--- config.mk ---
export PLATFORM = asap7
export DESIGN_NAME = mem_ctrl
export DESIGN_NICKNAME = d
export VERILOG_FILES = /design/src/rtl/mem_ctrl.sv
export SDC_FILE = /design/constraint.sdc
export NUM_CORES = 1
export LEC_CHECK = 0
export BUFFER_PORTS_ARGS = -buffer_cell BUFx4_ASAP7_75t_R
export CORE_MARGIN = 1.2
export CORE_UTILIZATION = 50
export CORNER = TC
export DETAILED_ROUTE_END_ITERATION = 7
export PLACE_DENSITY = 0.82
export SLEW_MARGIN = 20
export SYNTH_ARGS = -nofsm -noshare
export SYNTH_HDL_FRONTEND = slang
export SYNTH_SLANG_ARGS = --single-unit
--- constraint.sdc ---
# times in ps, capacitances in fF
create_clock -name clk -period 350 [get_ports clk]
set_clock_uncertainty 20 [all_clocks]
set_input_delay 70 -clock clk [delete_from_list [all_inputs] [get_ports clk]]
set_output_delay 70 -clock clk [all_outputs]
set_load 1 [all_outputs]
--- src/rtl/mem_ctrl.sv ---
`default_nettype none
// ============================================================================
// Module      : mem_ctrl
// Description : CPU-side memory controller. Decodes a 16-bit byte address into
//               an external synchronous SRAM (addr[15]=0) or a small IO block
//               (addr[15]=1) holding an LED register, a free-running timer
//               with compare, and a sticky status register. Reads complete
//               with a fixed one-cycle latency. The last returned word is held
//               on rdata between completions.
// Revision    : 1.0 - initial release
// ----------------------------------------------------------------------------
// Ports
//   clk, rst_n         clock / asynchronous active-low reset
//   ren, wen           CPU read / write request
//   addr[15:0]         CPU byte address
//   wdata[31:0]        CPU write data (lane aligned)
//   wmask[3:0]         byte mask, wmask[3-i] enables wdata[8i+7:8i]
//   rdata[31:0]        read data (held between completions)
//   rd_valid           read-complete strobe, one cycle after the request
//   sram_ce/we         SRAM enable / write (combinational from CPU side)
//   sram_addr          SRAM word address
//   sram_wdata         SRAM write data
//   sram_be[3:0]       SRAM byte enables, sram_be[i] enables bits 8i+7:8i
//   sram_rdata[31:0]   SRAM read data, valid the cycle after a read enable
//   led[7:0]           LED register
//   timer_flag         sticky TIMER_COUNT==TIMER_CMP flag
//   bus_err            sticky flag: read and write requested together
// ============================================================================
module mem_ctrl #(
    parameter int SRAM_AW = 12
) (
    input  logic               clk,
    input  logic               rst_n,
    input  logic               ren,
    input  logic               wen,
    input  logic [15:0]        addr,
    input  logic [31:0]        wdata,
    input  logic [3:0]         wmask,
    output logic [31:0]        rdata,
    output logic               rd_valid,
    output logic               sram_ce,
    output logic               sram_we,
    output logic [SRAM_AW-1:0] sram_addr,
    output logic [31:0]        sram_wdata,
    output logic [3:0]         sram_be,
    input  logic [31:0]        sram_rdata,
    output logic [7:0]         led,
    output logic               timer_flag,
    output logic               bus_err
);

    // IO word indices (addr[14:2]) within the IO half of the map
    localparam logic [12:0] c_IDX_LED    = 13'd0;
    localparam logic [12:0] c_IDX_COUNT  = 13'd1;
    localparam logic [12:0] c_IDX_CMP    = 13'd2;
    localparam logic [12:0] c_IDX_STATUS = 13'd3;

    logic [7:0]  r_led;
    logic [31:0] r_timer_count;
    logic [31:0] r_timer_cmp;
    logic        r_timer_flag;
    logic        r_bus_err;
    logic        r_rd_valid;
    logic        r_rd_is_io;
    logic [31:0] r_io_rdata;
    logic [31:0] r_rdata_hold;

    logic        w_is_io;
    logic [12:0] w_io_idx;
    logic [31:0] w_lane;
    logic        w_io_wr;
    logic        w_wr_led;
    logic        w_wr_count;
    logic        w_wr_cmp;
    logic        w_wr_status;
    logic        w_rd_accept;
    logic [31:0] w_io_rvalue;
    logic [31:0] w_count_inc;
    logic [31:0] w_count_next;
    logic [31:0] w_cmp_next;
    logic [31:0] w_rdata;
    logic        w_unused_addr;

    // Byte offset inside the word is meaningless for word-wide accesses
    assign w_unused_addr = ^addr[1:0];

    assign w_is_io  = addr[15];
    assign w_io_idx = addr[14:2];

    // SRAM side is a pure combinational pass-through of the CPU request
    assign sram_ce    = (ren | wen) & ~w_is_io;
    assign sram_we    = wen & ~w_is_io;
    assign sram_addr  = addr[SRAM_AW+1:2];
    assign sram_wdata = wdata;
    assign sram_be    = {wmask[0], wmask[1], wmask[2], wmask[3]};

    // Bit-level mask: wmask is MSB-first relative to byte lanes
    assign w_lane = {{8{wmask[0]}}, {8{wmask[1]}}, {8{wmask[2]}}, {8{wmask[3]}}};

    assign w_io_wr     = wen & w_is_io;
    assign w_wr_led    = w_io_wr & (w_io_idx == c_IDX_LED);
    assign w_wr_count  = w_io_wr & (w_io_idx == c_IDX_COUNT);
    assign w_wr_cmp    = w_io_wr & (w_io_idx == c_IDX_CMP);
    assign w_wr_status = w_io_wr & (w_io_idx == c_IDX_STATUS);

    // A simultaneous write wins; the read is dropped and flagged
    assign w_rd_accept = ren & ~wen;

    // CPU write bytes override the incremented count; other bytes still tick
    assign w_count_inc  = r_timer_count + 32'd1;
    assign w_count_next = w_wr_count ? ((w_count_inc & ~w_lane) | (wdata & w_lane))
                                     : w_count_inc;
    assign w_cmp_next   = (r_timer_cmp & ~w_lane) | (wdata & w_lane);

    always_comb begin
        w_io_rvalue = 32'd0;
        case (w_io_idx)
            c_IDX_LED:    w_io_rvalue = {24'd0, r_led};
            c_IDX_COUNT:  w_io_rvalue = r_timer_count;
            c_IDX_CMP:    w_io_rvalue = r_timer_cmp;
            c_IDX_STATUS: w_io_rvalue = {30'd0, r_bus_err, r_timer_flag};
            default:      w_io_rvalue = 32'd0;
        endcase
    end

    // SRAM data arrives in the completion cycle itself, so it is muxed in live
    assign w_rdata = r_rd_valid ? (r_rd_is_io ? r_io_rdata : sram_rdata) : r_rdata_hold;

    always_ff @(posedge clk or negedge rst_n) begin
        if (!rst_n) begin
            r_led         <= 8'd0;
            r_timer_count <= 32'd0;
            r_timer_cmp   <= 32'hFFFF_FFFF;
            r_timer_flag  <= 1'b0;
            r_bus_err     <= 1'b0;
            r_rd_valid    <= 1'b0;
            r_rd_is_io    <= 1'b0;
            r_io_rdata    <= 32'd0;
            r_rdata_hold  <= 32'd0;
        end else begin
            r_rd_valid    <= w_rd_accept;
            r_timer_count <= w_count_next;

            if (w_rd_accept) begin
                r_rd_is_io <= w_is_io;
                r_io_rdata <= w_io_rvalue;
            end

            if (r_rd_valid) begin
                r_rdata_hold <= w_rdata;
            end

            if (w_wr_led && wmask[3]) begin
                r_led <= wdata[7:0];
            end

            if (w_wr_cmp) begin
                r_timer_cmp <= w_cmp_next;
            end

            // Set has priority over a same-cycle write-1-to-clear
            if (r_timer_count == r_timer_cmp) begin
                r_timer_flag <= 1'b1;
            end else if (w_wr_status && wmask[3] && wdata[0]) begin
                r_timer_flag <= 1'b0;
            end

            if (ren && wen) begin
                r_bus_err <= 1'b1;
            end else if (w_wr_status && wmask[3] && wdata[1]) begin
                r_bus_err <= 1'b0;
            end
        end
    end

    assign rdata      = w_rdata;
    assign rd_valid   = r_rd_valid;
    assign led        = r_led;
    assign timer_flag = r_timer_flag;
    assign bus_err    = r_bus_err;

endmodule
`default_nettype wire

==> impl_results.md, run 1 <==
* Worst path arrival time at ~290 ps
* Worst skew pair latency at 85 ps
* Pwr Density at 7830 mW/mm2
* Fmax at 2640 MHz
* Root Buffer: BUFx4
* Min Clock Period, post-route at 379 ps
* Reg2Reg Launch Point: r_timer_count[13]
* Worst Tran Pin Value at between 100 and 150 ps
* Largest family of logic cells by synthesized area: compound AO/OA/AOI/OAI gates
* Area grow syn2layout at 31.4%
* Detailed-route wire length at 2670 um
* Post-synthesis compound-gate area fraction at 0.278
* N_diodes at 0
* Leak at 136 nW
* Status: finished, violations left
* Die Ht at 17.7 um
* Clk buf depth at 2
* Reg-to-Reg End: r_timer_count[31]
* Comb power frac at 0.243
* Cell area after layout at around 150 um2
* Via count of the first global-routing pass at 8201
* DRC errors left at 0
* Worst r2r path cells at 6
* Post-place setup slack at -27.2 ps
* Synthesized cell area at 118 um2
* Max VDD drop at 3.33 mV
* Clk slew on worst S/H paths at 15 ps
* Mapped Cells at 774
* Worst setup slack after layout at -29.1 ps
* Startpoint types: flop
* Synthesized-area fraction occupied by adder cells at 0
* DR vias at approximately 8900
* CP Buf/Inv Count at 3
* WL per Instance at 2.13 um
* Yosys reg bits at 140
* Headroom to the max-slew limit at 0.568
* Final Wtd Congestion at 0.575
* Die Wd at 17.7 um
* Max-cap violations at 0
* Final Cycle Share at 1.08
* End of the critical path: rdata[31]
* Worst min-delay path class: primary input to asynchronous set/reset pin
* Vias/cell at 7.10
* Critical path origin: r_rd_is_io
* Total core area at 231 um2
* First-pass GRT wire length at 4220 um
* Fillers at 1128
* Die ar. at around 310 um2
* Switching share of total power at 0.299
* CP Max Fanout at 8
* Placed insts at 1151
* I/O Pins at between 150 and 200
* Layout cell share with drive strength beyond 1 at 0.489
* Final Hold Viols at 0
* Rows at 56
* Total global-route track usage at 0.102
* Simple-Gate Fraction of Synth Area at 0.140
* Yosys warns at 1
* Flop2flop setup slack at 18 ps
* Worst stage delay on the critical path at 62 ps
* Starting Density at 0.509
* Worst EP required at 260 ps
* RSZ-0062 raised after global routing: true
* Maximum number of pins on one net before global-route repair at 65
* CTS tree: built
* CTS sink cnt at 140
* 1st-iter DRT viols at 167
* Detailed placer's ending HPWL at 1960 um
* NetSw at 0.362 mW
* Setup crit end kind: output port
* Fin cells at 1249
* Internal power component at 0.849 mW
* Ys flop type: DFFASRHQNx1
* Failing checks: negative setup slack
* CP Depth at 6
* Final Max Tran Viols at 0
* Power share of the clock group at 0.374
* Drt pass-1 iters at 4
* Critical-path cell list: BUFx6f > BUFx12f > NAND2x2 > OA211x2 > AOI21x1 > BUFx4f
* Top delay family on crit path: buffers and inverters
* Clock buffer count from CTS at 17
* Antenna viol nets, final at 0
* IO Port Bufs at around 180
* CTS HTree Levels at 4
* Synthesized area per cell at approximately 0.15 um2
* Xor/xnor share of the synthesized area at 0.0545
* # nets final at 1212
* Sequential Power Share at 0.384
* Setup violators final at 32
* DP Area at 142 um2
* Total congestion overflow at 0
* Crit Path Class: flop to output port
* CP max-delay cell: DFFASRHQNx1
* Yosys cell types at 29
* Ys async rst share at 1.00
* Post-synthesis sequential area ratio at 0.451
## final cells by class
class,instances,area (um2),share of cell area
Tap cell,112,3.27,0.0211
Inverter,22,1.02,0.00660
Multi-Input combinational cell,512,56.2,0.364
Clock inverter,11,1.20,0.00773
Clock buffer,21,4.05,0.0262
Timing Repair Buffer,291,29.7,0.192
Tie cell,140,6.12,0.0396
Sequential cell,140,53.1,0.343
## metal layers
| layer | track usage | routed length [um] | up-vias |
|---|---|---|---|
| M1 | - | - | 3236 |
| M2 | 0.244 | 950 | 4841 |
| M3 | 0.194 | 1260 | 694 |
| M4 | 0.0341 | 353 | 103 |
| M5 | 0.0311 | 103 | 0 |
| M6 | 0 | 0 | 0 |
| M7 | 0 | 0 | - |
## power groups by stage
| stage | registers (mW) | clock network [mW] | logic [mW] |
|---|---|---|---|
| after floorplan | 0.476 | 0 | 0.144 |
| after global placement | 0.473 | 0 | 0.255 |
| after detailed placement | 0.474 | 0 | 0.258 |
| after CTS | 0.465 | 0.455 | 0.290 |
| after global routing | 0.467 | 0.471 | 0.309 |
| final | 0.465 | 0.452 | 0.294 |
## repair_timing
action                                  4_1_cts  5_1_grt
cloned                                        6        0
endpoints found under the setup margin       32       32
setup buffers                                18        6
endpoints found under the hold margin        84        2
hold buffers                                 35        1
pin swaps                                    33       10
resized for setup                            60        7
## cell families (layout without fill, tap and decap cells)
family,after synthesis,in the layout
compound gates,296,296
simple gates,176,176
flops,140,140
buf+inv,121,345
xor+xnor,40,40
other cells,1,140
## cell usage after synthesis, types with 4 or more instances
| cell | number | share of area |
|---|---|---|
| INVx1 | 22 | 0.0082 |
| OA21x2 | 95 | 0.082 |
| OR2x2 | 15 | 0.011 |
| BUFx4f | 9 | 0.0089 |
| OA22x2 | 10 | 0.012 |
| BUFx2 | 81 | 0.050 |
| XOR2x2 | 40 | 0.055 |
| OAI21x1 | 13 | 0.013 |
| AOI21x1 | 95 | 0.094 |
| OR5x1 | 17 | 0.017 |
| BUFx3 | 5 | 0.0037 |
| OA211x2 | 43 | 0.043 |
| AO21x1 | 32 | 0.024 |
| NOR2x1 | 6 | 0.0045 |
| BUFx6f | 4 | 0.0050 |
| AND2x2 | 15 | 0.011 |
| NAND2x1 | 80 | 0.059 |
| AND3x1 | 11 | 0.0082 |
| DFFASRHQNx1 | 140 | 0.45 |
| OR4x1 | 17 | 0.015 |
| OR3x1 | 10 | 0.0074 |
## cell usage in the layout, fill, tap and decap left out
| master | n |
|---|---|
| TIEHIx1 | 140 |
| AOI21x1 | 95 |
| DFFASRHQNx1 | 140 |
| OR4x1 | 17 |
| NAND2x1 | 70 |
| AO21x2 | 1 |
| BUFx2 | 37 |
| OA211x2 | 43 |
| INVx3 | 4 |
| NOR2x2 | 1 |
| INVx5 | 2 |
| OR3x1 | 10 |
| AOI22x1 | 1 |
| AND3x1 | 11 |
| OR5x1 | 17 |
| XOR2x2 | 40 |
| AND2x2 | 15 |
| CKINVDCx5p33 | 1 |
| BUFx10 | 21 |
| AO21x1 | 32 |
| BUFx4f | 32 |
| INVx6 | 1 |
| OA21x2 | 95 |
| NAND2x2 | 10 |
| NOR3x1 | 3 |
| BUFx3 | 57 |
| NOR2x1 | 6 |
| BUFx6f | 13 |
| BUFx12f | 4 |
| AO22x1 | 3 |
| OA22x2 | 10 |
| INVx2 | 1 |
| INVx1 | 20 |
| OAI21x1 | 13 |
| OR2x6 | 1 |
| INVx4 | 4 |
| OR2x2 | 15 |
| AOI211x1 | 3 |
| BUFx4 | 148 |
## worst min-delay path by stage
stage / slack (ps) / endpoint / cells past startpoint / from
4_1_cts: 0.7 / led[1] / 2 / wdata[1]
2_1_floorplan: 23 / r_timer_cmp[0] / 0 / rst_n
5_1_grt: 7 / r_rd_is_io / 3 / addr[15]
3_3_place_gp: 37 / r_io_rdata[17] / 1 / r_io_rdata[17]
3_5_place_dp: 37 / r_io_rdata[3] / 1 / r_io_rdata[3]
6_report: 9 / r_rdata_hold[26] / 3 / rst_n
## flip-flops by register name, summed over array words and instances, names as in the netlist
register,cells
led,8
r_timer_count,32
r_timer_cmp,32
r_rdata_hold,32
bus_err,1
r_io_rdata,32
r_rd_is_io,1
rd_valid,1
timer_flag,1
## through the flow
step                      setup TNS, ps  hold slack, ps   util  total power [mW]
after floorplan                       0            23.3      -             0.620
after global placement             -887            37.0  0.615             0.728
after detailed placement          -1125            37.3  0.615             0.731
after CTS                          -824           0.732  0.665              1.21
after global routing              -1162            6.64  0.669              1.25
final                              -835            9.45  0.669              1.21
## worst reg2reg max path, stage delays in order, from the launching register on
cell,delay [ps]
DFFASRHQNx1,75
BUFx3,31
OR2x2,27
OR5x1,61
OR2x6,36
OR4x1,37
OA211x2,38
Power figures use the tool's default switching activity.
==> inputs of run 2 (changes only) <==
--- a/config.mk
+++ b/config.mk
@@ -6,7 +6,6 @@
 export NUM_CORES = 1
 export LEC_CHECK = 0
 export BUFFER_PORTS_ARGS = -buffer_cell BUFx4_ASAP7_75t_R
-export CORE_MARGIN = 1.2
 export CORE_UTILIZATION = 50
 export CORNER = TC
 export DETAILED_ROUTE_END_ITERATION = 7
==> impl_results.md, run 2 (synthesized netlist as in run 1, its figures left out) <==
* Status: finished, violations left
* Failing checks: negative setup slack
* Highest metal used: M5
* Startpoint types: flop
* Vias/cell at 7.08
* CTS tree: built
* FF+latch area at 53.1 um2
* Max VDD drop at approximately 3.2 mV
* Wire length on M3 at around 1200 um
* Starting Density at 0.509
* 1st-iter DRT viols at approximately 240
* Clk slew on worst S/H paths at around 16 ps
* Worst min-delay path class: primary input to asynchronous set/reset pin
* Final Hold Viols at 0
* Clock buffer count from CTS at 17
* Headroom to the max-slew limit at 0.558
* Total congestion overflow at 0
* DR vias at approximately 8700
* Die ar. at 301 um2
* Total core area at ~230 um2
* M2 wire length at 972 um
* Drt pass-1 iters at 3
* IO Port Bufs at about 180
* Sequential Power Share at 0.381
* CP Buf/Inv Count at 3
* Die Wd at roughly 17 um
* Worst stage delay on the critical path at 59 ps
* Power share of the clock group at 0.388
* Final hold slack at 5.38 ps
* Final Max Tran Viols at 0
* Setup TNS at -826 ps
* Crit Path Class: flop to output port
* Detailed-route wire length at 2590 um
* Rows at 56
* Critical-path cell list: BUFx6f > BUFx12f > NAND2x1 > OA211x2 > AOI21x1 > BUFx4f
* Pwr Density at 7990 mW/mm2
* Worst Tran Pin Value at 141 ps
* Final Cycle Share at 1.08
* Fillers at approximately 1100
* Maximum number of pins on one net before global-route repair at 65
* DRC errors left at 0
* Setup crit end kind: output port
* Worst path arrival time at 289 ps
* Switching share of total power at 0.285
* Fmax at 2640 MHz
* Root Buffer: BUFx4
* CP Max Fanout at 18
* Die Ht at 17.3 um
* Layout cell share with drive strength beyond 1 at 0.475
* Worst skew pair latency at 85 ps
* Final Wtd Congestion at 0.571
* # nets final at 1196
* First-pass GRT wire length at 4070 um
* Worst setup slack after layout at -28.6 ps
* CTS HTree Levels at 4
* Area of the multi-input gates at 55.8 um2
* Setup violators final at 32
* Area grow syn2layout at 29.6%
* Most common cell after layout, fill and taps aside: BUFx4
* WL per Instance at 2.10 um
* Leak at 133 nW
* Detailed placer's ending HPWL at between 1500 and 2000 um
* Most frequent cells in the layout: 148 x BUFx4, 140 x DFFASRHQNx1, 140 x TIEHIx1, 95 x AOI21x1, 95 x OA21x2
* CTS sink cnt at 140
* CP max-delay cell: DFFASRHQNx1
* Total global-route track usage at 0.105
* Top delay family on crit path: buffers and inverters
* Antenna viol nets, final at 0
* I/O Pins at 181
* Min Clock Period, post-route at 379 ps
* Clk buf depth at 2
* N_diodes at 0
* Routed wl M4 at roughly 300 um
* Via count of the first global-routing pass at about 8000
* Internal power component at around 0.87 mW
* Max-cap violations at 0
* Comb power frac at 0.230
* NetSw at 0.347 mW
* Worst EP required at 260 ps
* RSZ-0062 raised after global routing: true
[run 2: power by group through the flow]
stage	Sequential (mW)	Clock (mW)	Combinational [mW]
final	0.465	0.473	0.281
after global routing	0.467	0.492	0.294
after CTS	0.465	0.475	0.278
after detailed placement	0.474	0	0.258
after global placement	0.473	0	0.256
after floorplan	0.476	0	0.144
[run 2: final cells by class]
class | count | share of cell area
Multi-Input combinational cell | 512 | 0.366
Clock buffer | 24 | 0.0309
Inverter | 22 | 0.00650
Tie cell | 140 | 0.0401
Sequential cell | 140 | 0.348
Timing Repair Buffer | 275 | 0.183
Clock inverter | 7 | 0.00392
Tap cell | 112 | 0.0214
[run 2: path summary, 6_finish.rpt]
| kind | startpoint | endpoint | slack [ps] | cells past startpoint |
|---|---|---|---|---|
| setup / recovery | r_rd_is_io | rdata[18] | -29 | 6 |
| hold / removal | rst_n | r_timer_count[22] | 5 | 3 |
| min in group clk | wdata[20] | r_timer_count[20] | 12 | 3 |
| max in group asynchronous | rst_n | r_timer_cmp[2] | 205 | 4 |
| hold reg to reg | r_io_rdata[21] | r_io_rdata[21] | 37 | 1 |
| setup reg to reg | r_timer_count[4] | r_timer_count[29] | 15 | 6 |
[run 2: metrics by stage]
step | util | instances | area (um2) | power, mW | worst slack (ps)
after floorplan | - | 913 | 124 | 0.620 | 3.31
after global placement | 0.617 | 1156 | 143 | 0.728 | -20.2
after detailed placement | 0.617 | 1156 | 143 | 0.731 | -24.7
after CTS | 0.657 | 1227 | 152 | 1.22 | -31.5
after global routing | 0.660 | 1232 | 153 | 1.25 | -40.4
final | 0.660 | 1232 | 153 | 1.22 | -28.6
[run 2: tightest hold or removal path, stage by stage]
cell and delay (ps):
BUFx2 13, BUFx2 15, BUFx4 37
[run 2: timing repair]
action	in CTS	in global routing
hold endpoints to repair	96	2
pin swaps	0	0
hold buffers	36	1
cloned	2	1
gates resized for setup	43	6
setup endpoints to repair	32	32
setup buffers	2	3
[run 2: metal layers]
| metal | vias to the layer above | GRT usage |
|---|---|---|
| M7 | - | 0 |
| M6 | 0 | 0 |
| M5 | 0 | 0.0293 |
| M4 | 101 | 0.0317 |
| M3 | 597 | 0.199 |
| M2 | 4827 | 0.259 |
| M1 | 3203 | - |
==> inputs of run 3 (changes only) <==
--- a/config.mk
+++ b/config.mk
@@ -8,6 +8,7 @@
 export BUFFER_PORTS_ARGS = -buffer_cell BUFx4_ASAP7_75t_R
 export CORE_UTILIZATION = 50
 export CORNER = TC
+export CTS_CLUSTER_SIZE = 28
 export DETAILED_ROUTE_END_ITERATION = 7
 export PLACE_DENSITY = 0.82
 export SLEW_MARGIN = 20
==> constraint.sdc (replaced) <==
# times in ps, capacitances in fF
create_clock -name clk -period 315 [get_ports clk]
set_clock_uncertainty 20 [all_clocks]
set_input_delay 63 -clock clk [delete_from_list [all_inputs] [get_ports clk]]
set_output_delay 63 -clock clk [all_outputs]
set_load 1 [all_outputs]
==> impl_results.md, run 3 (synthesized netlist as in run 1, its figures left out) <==
* CTS HTree Levels at 4
* Max VDD drop at 3.82 mV
* Total core area at between 200 and 250 um2
* DP Area at 145 um2
* Drt pass-1 iters at 4
* Max-cap violations at 0
* CTS sink cnt at 140
* Detailed placer's ending HPWL at between 1500 and 2000 um
* Layout cell share with drive strength beyond 1 at 0.503
* Most common cell after layout, fill and taps aside: BUFx4
* Min Clock Period, post-route at 376 ps
* Final Cycle Share at 1.19
* First-pass GRT wire length at 4180 um
* Die Wd at 17.3 um
* Starting Density at 0.509
* Headroom to the max-slew limit at 0.594
* IO Port Bufs at between 150 and 200
* N_diodes at 0
* Clock buffer count from CTS at 17
* Failing checks: negative setup slack
* CTS tree: built
* 1st-iter DRT viols at between 200 and 250
* Via count of the first global-routing pass at around 8000
* Tot Pwr at 1.32 mW
* DRC errors left at 0
* Clk slew on worst S/H paths at about 14 ps
* Rows at 56
* Final Wtd Congestion at 0.559
* Die ar. at 301 um2
* Pwr Density at 8410 mW/mm2
* Detailed-route wire length at 2710 um
* Total congestion overflow at 0
* Fmax at 2660 MHz
* Vias/cell at about 7
* Setup crit end kind: output port
* Startpoint types: flop
* Status: finished, violations left
* RSZ-0062 raised after global routing: true
* Worst min-delay path class: primary input to flop
* I/O Pins at roughly 180
* Crit Path Class: flop to output port
* Clk buf depth at 2
* Worst EP required at 232 ps
* Worst skew pair latency at between 80 and 90 ps
* Final Hold Viols at 0
* CP Max Fanout at 6
* Setup TNS at -1856 ps
* Leak at 144 nW
* Maximum number of pins on one net before global-route repair at 65
* # nets final at about 1200
* Worst path arrival time at 293 ps
* Worst setup slack after layout at -60.8 ps
* WL per Instance at 2.14 um
* Setup violators final at 44
* Worst Tran Pin Value at 130 ps
* Antenna viol nets, final at 0
* Most frequent cells in the layout: 146 x BUFx4, 140 x DFFASRHQNx1, 140 x TIEHIx1, 95 x AOI21x1, 95 x OA21x2
* Die Ht at 17.3 um
* Root Buffer: BUFx4
* DR vias at roughly 9000
* Final Max Tran Viols at 0
* Cell area after layout at 157 um2
* Area grow syn2layout at 33.6%
* Fillers at between 1000 and 1500
* Total global-route track usage at 0.107
run 3: worst paths after layout:
| path | from | end | slack [ps] | depth (start not counted) |
|---|---|---|---|---|
| hold / removal | addr[15] | r_rd_is_io | 6 | 3 |
| min in group asynchronous | rst_n | r_timer_cmp[15] | 9 | 3 |
| setup / recovery | r_rd_is_io | rdata[18] | -61 | 7 |
| hold reg to reg | r_io_rdata[18] | r_io_rdata[18] | 36 | 1 |
| setup reg to reg | r_timer_count[4] | r_timer_count[29] | -20 | 6 |
| max in group asynchronous | rst_n | r_io_rdata[12] | 165 | 5 |
run 3: per-layer routing:
metal / GRT usage / wire, um / vias up
M1: - / - / 3284
M2: 0.273 / 990 / 4923
M3: 0.198 / 1270 / 725
M4: 0.0330 / 368 / 96
M5: 0.0281 / 87 / 0
M6: 0 / 0 / 0
M7: 0 / 0 / -
run 3: area by class of cell:
| type | instances | area (um2) | area share |
|---|---|---|---|
| clock buffer | 26 | 4.59 | 0.0292 |
| tie | 140 | 6.12 | 0.0389 |
| inverter | 22 | 1.01 | 0.00640 |
| clock inverter | 1 | 0.0729 | 0.000464 |
| sequential | 140 | 53.1 | 0.338 |
| tap | 112 | 3.27 | 0.0208 |
| timing repair buffer | 318 | 32.5 | 0.206 |
| multi-input combinational | 512 | 56.7 | 0.360 |
run 3: stage by stage:
stage / instances / utilization / hold WS [ps] / worst slack [ps]
6_report: 1271 / 0.681 / 6.41 / -60.8
4_1_cts: 1256 / 0.671 / 4.32 / -65.8
5_1_grt: 1271 / 0.681 / 2.74 / -69.3
2_1_floorplan: 913 / - / 16.3 / -19.0
3_3_place_gp: 1180 / 0.630 / 37.0 / -47.9
3_5_place_dp: 1180 / 0.630 / 37.2 / -48.8
run 3: what timing repair did:
item | 4_1_cts | 5_1_grt
resized for setup | 41 | 21
setup buffers | 10 | 13
hold buffers | 37 | 0
endpoints found under the setup margin | 40 | 49
cloned | 2 | 2
hold endpoints to repair | 93 | 0
pin swaps | 20 | 23
run 3: report_power, final:
part | switching [mW] | leakage (nW) | internal, mW | total, mW
sequential | 0.0377 | 25.6 | 0.480 | 0.517
clock | 0.187 | 6.71 | 0.293 | 0.480
combinational | 0.143 | 111 | 0.182 | 0.325
total | 0.368 | 144 | 0.954 | 1.32
run 3: critical path, cell delays in order, from the launching register on:
cell and delay (ps):
DFFASRHQNx1 58, BUFx6f 24, BUFx12f 20, BUFx12f 19
NAND2x2 7, OA211x2 38, AOI21x1 18, BUFx4f 23
